==> config.mk <==
export PLATFORM = asap7
export DESIGN_NAME = xor_fault_monitor
export DESIGN_NICKNAME = d
export VERILOG_FILES = /design/src/rtl/xor_fault_monitor.sv
export SDC_FILE = /design/constraint.sdc
export NUM_CORES = 1
export LEC_CHECK = 0
export ABC_AREA = 1
export BUFFER_PORTS_ARGS = -buffer_cell BUFx4_ASAP7_75t_R
export CAP_MARGIN = 20
export CORE_UTILIZATION = 56
export CORNER = TC
export DETAILED_ROUTE_END_ITERATION = 7
export PLACE_DENSITY = 0.85
export SLEW_MARGIN = 25
export SYNTH_ARGS = -nofsm -noshare
export SYNTH_HDL_FRONTEND = slang
export SYNTH_SLANG_ARGS = --single-unit
==> constraint.sdc <==
# times in ps, capacitances in fF
create_clock -name clk -period 820 [get_ports clk]
set_input_delay 164 -clock clk [delete_from_list [all_inputs] [get_ports clk]]
set_output_delay 164 -clock clk [all_outputs]
set_load 10 [all_outputs]
==> src/rtl/xor_fault_monitor.sv <==
// Drives the 6-bit vector into the laser-target XOR gate, samples the gate output
// after a settle window, and records mismatches (laser-induced faults).
module xor_fault_monitor #(
  parameter int unsigned SETTLE_CYCLES = 4,
  parameter int unsigned SYNC_STAGES   = 2,
  parameter int unsigned CNT_W         = 16
) (
  input  logic             clk,
  input  logic             rst_n,
  input  logic             run,
  input  logic             clear,
  input  logic             q_in,
  output logic [5:0]       a_out,
  output logic             busy,
  output logic             sweep_done,
  output logic             fault,
  output logic [CNT_W-1:0] fault_count,
  output logic [5:0]       fault_vec
);

  localparam int unsigned VEC_W    = 6;
  localparam int unsigned TMR_LOAD = SETTLE_CYCLES + SYNC_STAGES;
  localparam int unsigned TMR_W    = $clog2(TMR_LOAD + 1);
  localparam logic [VEC_W-1:0] LAST_VEC = '1;
  localparam logic [CNT_W-1:0] CNT_MAX  = '1;

  typedef enum logic [1:0] {
    IDLE   = 2'd0,
    DRIVE  = 2'd1,
    SETTLE = 2'd2,
    SAMPLE = 2'd3
  } state_t;

  state_t             state;
  logic [VEC_W-1:0]   vec_cnt;
  logic [TMR_W-1:0]   timer;
  logic [SYNC_STAGES-1:0] sync_q;
  logic               q_sync;

  logic               mismatch_c;
  logic               fault_base_c;
  logic [CNT_W-1:0]   cnt_base_c;
  logic [VEC_W-1:0]   vec_base_c;

  // Bring the asynchronous gate output into the clk domain
  always_ff @(posedge clk or negedge rst_n) begin
    if (!rst_n) begin
      sync_q <= '0;
    end else begin
      sync_q <= {sync_q[SYNC_STAGES-2:0], q_in};
    end
  end

  assign q_sync = sync_q[SYNC_STAGES-1];

  // Mismatch detect; clear is folded into the base so a coincident fault counts as the first one
  always_comb begin
    mismatch_c   = (state == SAMPLE) && (q_sync != (^a_out));
    fault_base_c = clear ? 1'b0 : fault;
    cnt_base_c   = clear ? '0 : fault_count;
    vec_base_c   = clear ? '0 : fault_vec;
  end

  // Fault status: sticky flag, saturating count, first faulting vector
  always_ff @(posedge clk or negedge rst_n) begin
    if (!rst_n) begin
      fault       <= 1'b0;
      fault_count <= '0;
      fault_vec   <= '0;
    end else begin
      fault       <= fault_base_c | mismatch_c;
      fault_count <= cnt_base_c;
      fault_vec   <= vec_base_c;
      if (mismatch_c) begin
        if (cnt_base_c != CNT_MAX) begin
          fault_count <= cnt_base_c + CNT_W'(1);
        end
        if (!fault_base_c) begin
          fault_vec <= a_out;
        end
      end
    end
  end

  // Sweep FSM: drive vector, wait settle + sync latency, sample, advance
  always_ff @(posedge clk or negedge rst_n) begin
    if (!rst_n) begin
      state      <= IDLE;
      busy       <= 1'b0;
      vec_cnt    <= '0;
      timer      <= '0;
      a_out      <= '0;
      sweep_done <= 1'b0;
    end else begin
      sweep_done <= 1'b0;
      case (state)
        IDLE: begin
          if (run) begin
            state <= DRIVE;
            busy  <= 1'b1;
          end
        end
        DRIVE: begin
          a_out <= vec_cnt;
          timer <= TMR_W'(TMR_LOAD);
          state <= SETTLE;
        end
        SETTLE: begin
          if (timer == TMR_W'(1)) begin
            state <= SAMPLE;
          end else begin
            timer <= timer - TMR_W'(1);
          end
        end
        SAMPLE: begin
          vec_cnt    <= vec_cnt + VEC_W'(1);
          sweep_done <= (vec_cnt == LAST_VEC);
          if (run) begin
            state <= DRIVE;
          end else begin
            state <= IDLE;
            busy  <= 1'b0;
          end
        end
        default: begin
          state <= IDLE;
          busy  <= 1'b0;
        end
      endcase
    end
  end

endmodule

==> results of run 1 <==
[power by group through the flow]
| stage | Combinational [mW] | Clock [mW] | Sequential, mW |
|---|---|---|---|
| finish | 0.137 | 0.0302 | 0.0791 |
| global route | 0.143 | 0.0323 | 0.0802 |
| CTS | 0.138 | 0.0306 | 0.0792 |
| detailed placement | 0.137 | 0 | 0.0811 |
| global placement | 0.135 | 0 | 0.0808 |
| floorplan | 0.124 | 0 | 0.0795 |
[final cells by class]
class,instances,area (um2),area share
Multi-Input combinational cell,200,21.97,0.4493
Sequential cell,44,16.68,0.3411
Timing Repair Buffer,35,3.572,0.07305
Inverter,52,2.333,0.04770
Tie cell,44,1.925,0.03936
Tap cell,62,1.808,0.03697
Clock buffer,7,0.5103,0.01044
Clock inverter,1,0.1021,0.002087
[cell families (layout without fill, tap and decap cells)]
kind of cell	Yosys count	in the layout	synth area share
and+or+nand+nor	127	127	0.3153
xor gates and xnor gates	19	19	0.07361
buffers and inverters	58	95	0.07847
other	1	44	0.001042
AOI/OAI and AO/OA	54	54	0.1344
DFF	44	44	0.3972
[placed cells by master (no fill, tap or decap), drive strengths merged]
| cell type | count |
|---|---|
| NOR2 | 56 |
| INV | 53 |
| DFFASRHQN | 44 |
| TIEHI | 44 |
| BUF | 42 |
| NAND2 | 42 |
| AO21 | 24 |
| OAI21 | 16 |
| XOR2 | 14 |
| AOI21 | 11 |
| NAND3 | 9 |
| AND2 | 6 |
| OR3 | 5 |
| XNOR2 | 5 |
| AND3 | 3 |
| NOR3 | 3 |
| OR4 | 2 |
| AND4 | 1 |
| OAI22 | 1 |
| OA21 | 1 |
| OA22 | 1 |
[sequential cells by signal, indices dropped and copies added (netlist names), 2 cells and up]
name / flops
fault_vec: 6
vec_cnt: 6
a_out: 6
state: 2
fault_count: 16
timer: 3
sync_q: 2
[stage by stage]
step | area [um2] | total power, mW
detailed placement | 48.29 | 0.2184
finish | 48.90 | 0.2458
CTS | 48.90 | 0.2475
global placement | 48.29 | 0.2163
global route | 48.90 | 0.2553
floorplan | 43.87 | 0.2031
[worst paths after layout]
path / startpoint / to / cells past startpoint
setup reg to reg: a_out[0] / fault_count[12] / 6
min in group asynchronous: rst_n / fault_count[12] / 1
setup / recovery: fault / fault / 2
max in group asynchronous: rst_n / a_out[5] / 1
hold / removal: sync_q[0] / sync_q[1] / 1
hold reg to reg: sync_q[0] / sync_q[1] / 1
[critical path, stage by stage (launching register included)]
cell and delay (ps):
DFFASRHQNx1 76, INVx1 34, BUFx4 46
[routing by layer]
| layer | routed length, um | track usage | vias up |
|---|---|---|---|
| M4 | 45 | 0.02056 | 28 |
| M6 | 0 | 0 | 0 |
| M2 | 232 | 0.1580 | 1416 |
| M5 | 20 | 0.02176 | 0 |
| M3 | 341 | 0.1608 | 108 |
| M1 | - | - | 1038 |
| M7 | 0 | 0 | - |
==> impl_metrics.csv, run 1 <==
group,metric,value,unit
outcome,status,"complete, no violations",
synthesis,async_reset_ff_frac,1.000,
synthesis,syn_avg_cell_area,0.1386,um2
synthesis,synth.most_common_cell,"NOR2x1",
power_and_ir_drop,sw_frac_of_total,0.4915,
cts,cts_tree,"done",
synthesis,ys_ff_latch,44,
layout,nets,387,
synthesis,synth_cell_types,30,
synthesis,synth_area_leaders,"DFFASRHQNx1 40%, NOR2x1 11%, NAND2x1 6.5%",
cts,clk_latency,56,ps
drt,wl_per_cell,1.436,um
floorplan,die_w,10.66,um
layout,n_fill_cell,393,
flow_run,maxCapViolCount,0,
layout,synthToLayoutAreaGrowth,16.46,%
timing,setup_ws,442.3,ps
timing,min_period,377.7,ps
layout,num_antenna_cells,0,
drt,ant_nets,0,
place,pre_cts_slack,398.9,ps
layout,instances_no_fill,445,
floorplan,die_height,10.66,um
layout,drive_gt1_frac,0.2350,
power_and_ir_drop,p_switching,0.1208,mW
place,port_buffers,35,
place,dp_cells,437,
cts,clk_pin_slew,42,ps
cts,postCtsSetupRepairBufs,0,
setup_path,arrival,214,ps
cts,cts_sinks,44,
timing,hold_ws,44.58,ps
power_and_ir_drop,seq_power_share,0.322,
floorplan,placementRows,31,
power_and_ir_drop,power.leakage,36.40,nW
timing,skew,5.913,ps
timing,maxSlewViolCount,0,
timing,setup-tns-final,0,ps
setup_path,cp-start-kind,"register",
floorplan,ios,36,
power_and_ir_drop,power.density,5027,nW/um2
drt,drtIter0Drc,52,
cts,holdBufCountCts,0,
floorplan,initial_utilization,0.5843,
timing,rsz0062_at_grt,"no",
setup_path,critPathKind,"reg2out",
timing,finalSetupViolations,0,
drt,via_per_inst,5.820,
power_and_ir_drop,intPower,0.1250,mW
timing,finalHoldViolCount,0,
synthesis,ys.flop_type,"DFFASRHQNx1",
synthesis,synthCells,303,
cts,max-clock-path-buffers,2,
timing,worst_slew_pin_slew,156.4,ps
timing,slew_headroom,0.5111,
setup_path,end_kind,"output pin",
cts,htreeDepth,2,
setup_path,critPathMaxFanout,7,
setup_path,timing.critical_path.required,656,ps
cts,cts_root_buf,"BUFx2",
global_route,grt_pass1_wl,1.099,mm
setup_path,r2r_slack,477,ps
drt,first_pass_iters,3,
global_route,grt_max_degree,45,
synthesis,netlist.area_leader.share,0.3972,
power_and_ir_drop,ir_drop,1.943,mV
place,dp_hpwl,488.2,um
global_route,grt_usage,0.07435,
worst_hold_path,hold_path_class,"reg2reg",
drt,wl,639,um
synthesis,ys_seq_area_frac,0.3972,
place,gp_congestion,0.5431,
synthesis,ys_warn_count,1,
power_and_ir_drop,clkPwrFrac,0.123,
synthesis,synth_common_cells,"51 x NOR2x1, 48 x INVx1, 44 x DFFASRHQNx1, 31 x NAND2x1, 24 x AO21x1",
timing,fmax,2648,MHz
drt,route.detailed.drc,0,
floorplan,die-area,113.6,um2
drt,vias,2590,
synthesis,synth_top_area_cell,"DFFASRHQNx1",
layout,utilization,0.6805,
cts,cts_buffers,5,
timing,post-route-period-util,0.4606,
synthesis,synth.cell_area,41.99,um2
global_route,first_global_vias,2506,
global_route,overflow,0,
power_and_ir_drop,combPwrFrac,0.556,
cts,ctsResizeCount,0,
floorplan,core-area,71.86,um2
No activity file was read; power rests on OpenSTA's default activity.
==> run 2, diff against run 1 <==
--- a/config.mk
+++ b/config.mk
@@ -5,10 +5,10 @@
 export SDC_FILE = /design/constraint.sdc
 export NUM_CORES = 1
 export LEC_CHECK = 0
-export ABC_AREA = 1
+export ABC_AREA = 0
 export BUFFER_PORTS_ARGS = -buffer_cell BUFx4_ASAP7_75t_R
 export CAP_MARGIN = 20
-export CORE_UTILIZATION = 56
+export CORE_UTILIZATION = 52
 export CORNER = TC
 export DETAILED_ROUTE_END_ITERATION = 7
 export PLACE_DENSITY = 0.85
==> constraint.sdc (replaced) <==
# times in ps, capacitances in fF
create_clock -name clk -period 340 [get_ports clk]
set_input_delay 68 -clock clk [delete_from_list [all_inputs] [get_ports clk]]
set_output_delay 68 -clock clk [all_outputs]
set_load 10 [all_outputs]
==> impl_metrics.csv, run 2 <==
group,metric,value,unit
global_route,grt_max_degree,45,
synthesis,async_reset_ff_frac,1.000,
place,port_buffers,35,
cts,postCtsSetupRepairBufs,0,
cts,max-clock-path-buffers,2,
global_route,overflow,0,
layout,nets,309,
timing,worst_slew_pin_slew,101.0,ps
layout,seq_area,16.68,um2
setup_path,arrival,360,ps
drt,route.detailed.drc,0,
drt,wl,532,um
floorplan,die_height,9.956,um
timing,setup_ws,17.66,ps
drt,vias,2161,
timing,maxSlewViolCount,0,
floorplan,core-area,61.73,um2
cts,cts_sinks,44,
timing,rsz0062_at_grt,"no",
setup_path,timing.critical_path.required,378,ps
drt,first_pass_iters,3,
outcome,status,"complete, no violations",
synthesis,synth.most_common_cell,"DFFASRHQNx1",
synthesis,ys_warn_count,1,
flow_run,maxCapViolCount,0,
power_and_ir_drop,ir_drop,4.784,mV
cts,cts_tree,"done",
power_and_ir_drop,power.density,16480,nW/um2
global_route,grt_usage,0.07157,
place,pre_cts_slack,14.76,ps
timing,fmax,3102,MHz
drt,via_per_inst,5.970,
layout,synthToLayoutAreaGrowth,23.47,%
drt,wl_m2,181,um
timing,hold_ws,14.33,ps
layout,instances_no_fill,362,
synthesis,synth_common_cells,"44 x DFFASRHQNx1, 38 x INVx1, 16 x AO21x1, 15 x OR3x1",
timing,post-route-period-util,0.9481,
global_route,grt_pass1_wl,924,um
timing,finalHoldViolCount,0,
layout,top_register,"fault_count",
worst_hold_path,hold_path_class,"in2reg",
timing,setup-tns-final,0,ps
layout,n_fill_cell,332,
global_route,first_global_vias,2089,
drt,wl_m3,285,um
drt,drtIter0Drc,34,
floorplan,placementRows,29,
cts,clk_pin_slew,41,ps
setup_path,critPathMaxStageDelay,80,ps
setup_path,critPathKind,"reg2reg",
synthesis,syn_avg_cell_area,0.1503,um2
synthesis,ys_seq_area_frac,0.5066,
floorplan,initial_utilization,0.5333,
synthesis,synth_top_area_cell,"DFFASRHQNx1",
layout,multi_input_area,13.91,um2
floorplan,die-area,99.12,um2
floorplan,ios,36,
timing,skew,7.495,ps
synthesis,synthCells,219,
place,dp_cells,355,
timing,finalSetupViolations,0,
layout,largest_reg_flops,16,
floorplan,die_w,9.956,um
setup_path,critPathMaxFanout,8,
synthesis,synth_cell_types,29,
cts,holdBufCountCts,0,
timing,slew_headroom,0.6842,
cts,htreeDepth,2,
timing,min_period,322.3,ps
place,dp_hpwl,411,um
setup_path,cp-start-kind,"register",
drt,wl_m4,37,um
layout,mostFrequentLayoutCells,"44 x DFFASRHQNx1, 44 x TIEHIx1, 38 x INVx1",
power_and_ir_drop,power.leakage,30.36,nW
synthesis,netlist.area_leader.share,0.5066,
synthesis,synth_area_leaders,"DFFASRHQNx1 51%, INVx1 5.0%, AO21x1 4.3%",
cts,cts_root_buf,"BUFx2",
power_and_ir_drop,p_total,0.6700,mW
setup_path,crit_chain,"XNOR2x1, XNOR2x2, XNOR2x1, BUFx3, OR4x1, XNOR2x1, NAND2x2",
cts,ctsResizeCount,0,
place,gp_congestion,0.5357,
layout,drive_gt1_frac,0.2730,
setup_path,crit_top_cell,"XNOR2x1",
drt,ant_nets,0,
drt,wl_per_cell,1.470,um
setup_path,end_kind,"register",
cts,clk_latency,56,ps
setup_path,slowest_stage,"DFFASRHQNx1",
synthesis,ys.flop_type,"DFFASRHQNx1",
layout,num_antenna_cells,0,
synthesis,ys_ff_latch,44,
cts,cts_buffers,5,
synthesis,synth.cell_area,32.92,um2
## run 2: cells by family (layout without fill, tap and decap cells)
group | Yosys count | count (layout) | share of synthesized area
simple gates | 67 | 67 | 0.1895
buf+inv | 46 | 88 | 0.06953
flops | 44 | 44 | 0.5066
compound gates | 43 | 43 | 0.1426
xor+xnor | 18 | 18 | 0.09035
other cells | 1 | 44 | 0.001329
## run 2: power breakdown
| part | switching, mW | internal, mW | total, mW | leakage [nW] |
|---|---|---|---|---|
| clock network | 0.0479 | 0.0176 | 0.0655 | 0.495 |
| logic | 0.235 | 0.150 | 0.385 | 22.9 |
| registers | 0.0436 | 0.176 | 0.219 | 6.96 |
## run 2: worst paths after layout
path / startpoint / end / slack [ps] / depth (start not counted)
min: q_in / sync_q[0] / 14 / 1
min in group asynchronous: rst_n / fault_vec[5] / 23 / 1
min reg2reg: sync_q[0] / sync_q[1] / 45 / 1
max in group asynchronous: rst_n / fault_count[3] / 283 / 1
max reg2reg: a_out[2] / fault_count[11] / 18 / 7
max: a_out[2] / fault_count[11] / 18 / 7
## run 2: area by class of cell
type | instances | area share
Clock buffer | 5 | 0.008967
Clock inverter | 2 | 0.003587
Inverter | 38 | 0.04089
Multi-Input combinational cell | 128 | 0.3422
Sequential cell | 44 | 0.4103
Tap cell | 58 | 0.04161
Tie cell | 44 | 0.04735
Timing Repair Buffer | 43 | 0.1051
## run 2: critical path, delay by kind of cell (launching register included)
family | cells | cell delay (ps)
and+or+nand+nor | 2 | 55
buffers and inverters | 1 | 34
xor gates and xnor gates | 4 | 134
DFF | 1 | 80
## run 2: through the flow
stage,util,cell area (um2)
2_1_floorplan,-,34.80
3_3_place_gp,0.6502,40.14
3_5_place_dp,0.6502,40.14
4_1_cts,0.6585,40.65
5_1_grt,0.6585,40.65
6_report,0.6585,40.65
## run 2: per-layer routing
layer,vias up,global-route usage,part of all wire
M1,833,-,-
M2,1187,0.1455,0.34
M3,110,0.1513,0.54
M4,31,0.01737,0.070
M5,0,0.03451,0.051
M6,0,0,0
M7,-,0,0
==> run 3, diff against run 2 <==
--- a/config.mk
+++ b/config.mk
@@ -8,6 +8,7 @@
 export ABC_AREA = 0
 export BUFFER_PORTS_ARGS = -buffer_cell BUFx4_ASAP7_75t_R
 export CAP_MARGIN = 20
+export CORE_ASPECT_RATIO = 0.5
 export CORE_UTILIZATION = 52
 export CORNER = TC
 export DETAILED_ROUTE_END_ITERATION = 7
==> impl_metrics.csv, run 3 (synthesized netlist as in run 2, its figures left out) <==
group,metric,value,unit
cts,htreeDepth,2,
global_route,grt_usage,0.06932,
floorplan,die-area,101.1,um2
drt,wl,537,um
timing,fmax,3134,MHz
global_route,grtUsagem4,0.02176,
timing,finalHoldViolCount,0,
timing,setup-tns-final,0,ps
timing,finalSetupViolations,0,
timing,skew,3.288,ps
global_route,grtUsagem3,0.1428,
place,pre_cts_slack,10.58,ps
setup_path,arrival,359,ps
power_and_ir_drop,power.density,17280,nW/um2
floorplan,die_w,13.25,um
global_route,gr-max-usage-layer,"M2",
flow_run,maxCapViolCount,0,
cts,clk_latency,57,ps
setup_path,timing.critical_path.required,380,ps
drt,first_pass_iters,3,
drt,drtIter0Drc,74,
worst_hold_path,hold_path_class,"in2reg",
global_route,grt_max_degree,45,
outcome,status,"complete, no violations",
cts,cts_tree,"done",
drt,wl_m4,44,um
cts,ctsResizeCount,0,
cts,postCtsSetupRepairBufs,0,
timing,worst_slew_pin_slew,103.5,ps
timing,post-route-period-util,0.9383,
drt,via_per_inst,6.413,
cts,cts_sinks,44,
timing,setup_ws,20.97,ps
timing,hold_ws,15.46,ps
power_and_ir_drop,p_total,0.6983,mW
cts,cts_buffers,5,
global_route,grt_pass1_wl,931,um
timing,rsz0062_at_grt,"no",
layout,drive_gt1_frac,0.2730,
cts,holdBufCountCts,0,
place,gp_congestion,0.5202,
power_and_ir_drop,ir_drop,8.934,mV
setup_path,crit_top_cell,"XNOR2x1",
layout,nets,308,
drt,wl_per_cell,1.561,um
cts,cts_root_buf,"BUFx4",
layout,top_register,"fault_count",
place,dp_hpwl,406.6,um
setup_path,cp-start-kind,"register",
layout,num_antenna_cells,0,
cts,max-clock-path-buffers,2,
drt,wl_m2,184,um
setup_path,critPathMaxStageDelay,75,ps
floorplan,core-area,60.36,um2
floorplan,ios,36,
drt,ant_nets,0,
timing,min_period,319.0,ps
cts,clk_pin_slew,26,ps
layout,mostFrequentLayoutCells,"44 x DFFASRHQNx1, 44 x TIEHIx1, 40 x BUFx4",
layout,utilization,0.6693,
global_route,overflow,0,
timing,slew_headroom,0.6767,
setup_path,critPathKind,"reg2reg",
power_and_ir_drop,power.leakage,30.80,nW
floorplan,die_height,7.626,um
floorplan,initial_utilization,0.5454,
setup_path,slowest_stage,"DFFASRHQNx1",
global_route,use_m2,0.1499,
timing,maxSlewViolCount,0,
drt,wl_m3,283,um
place,port_buffers,35,
drt,route.detailed.drc,0,
setup_path,crit_chain,"XNOR2x1, XNOR2x2, XNOR2x1, BUFx3, OR4x1, XNOR2x1, NAND2x2",
drt,vias,2206,
layout,n_fill_cell,281,
layout,largest_reg_flops,16,
floorplan,placementRows,20,
setup_path,end_kind,"register",
global_route,first_global_vias,2146,
layout,synthToLayoutAreaGrowth,22.72,%
setup_path,critPathMaxFanout,8,
==> run 3: cell count changes in the layout (fill, tap and decap cells not counted) <==
cell and delta:
INVx3 -1, INVx4 +1, BUFx4 +5, BUFx10 +1, BUFx2 -5, BUFx3 -1
==> run 3: worst paths after layout <==
path / start / endpoint / slack, ps / cells past startpoint
worst max-delay path: a_out[2] / fault_count[11] / 21 / 7
worst min-delay path: q_in / sync_q[0] / 15 / 1
worst max register to register: a_out[2] / fault_count[11] / 21 / 7
worst min register to register: sync_q[0] / sync_q[1] / 47 / 1
max in group asynchronous: rst_n / fault_count[15] / 284 / 1
min in group asynchronous: rst_n / timer[0] / 27 / 1
==> run 3: final cells by class <==
type | instances | area (um2) | share of cell area
clock buffer | 6 | 0.7144 | 0.01768
clock inverter | 2 | 0.1604 | 0.003970
inverter | 38 | 1.662 | 0.04114
multi-input combinational | 128 | 13.91 | 0.3443
sequential | 44 | 16.68 | 0.4128
tap | 40 | 1.166 | 0.02887
tie | 44 | 1.925 | 0.04764
timing repair buffer | 42 | 4.184 | 0.1036
==> run 3: critical path, delay by kind of cell, from the launching register on <==
family	cells	cell delay, ps
xor gates and xnor gates	4	135
DFF	1	75
and+or+nand+nor	2	56
buffers and inverters	1	34
==> run 3: per-stage QoR <==
stage	area (um2)	instances
finish	40.40	344
global route	40.40	344
CTS	40.40	344
detailed placement	39.53	336
global placement	39.53	336
floorplan	34.80	262
==> run 3: metal layers <==
metal / share of wire / up-vias
M3: 0.53 / 131
M1: - / 833
M6: 0 / 0
M5: 0.047 / 0
M4: 0.082 / 33
M2: 0.34 / 1209
M7: 0 / -
==> run 3: power by group <==
part / switching (mW) / internal [mW] / total, mW / leakage (nW)
logic: 0.233 / 0.149 / 0.382 / 22.8
clock network: 0.0517 / 0.0416 / 0.0933 / 1.08
registers: 0.0463 / 0.176 / 0.223 / 6.96
total: 0.331 / 0.367 / 0.698 / 30.8
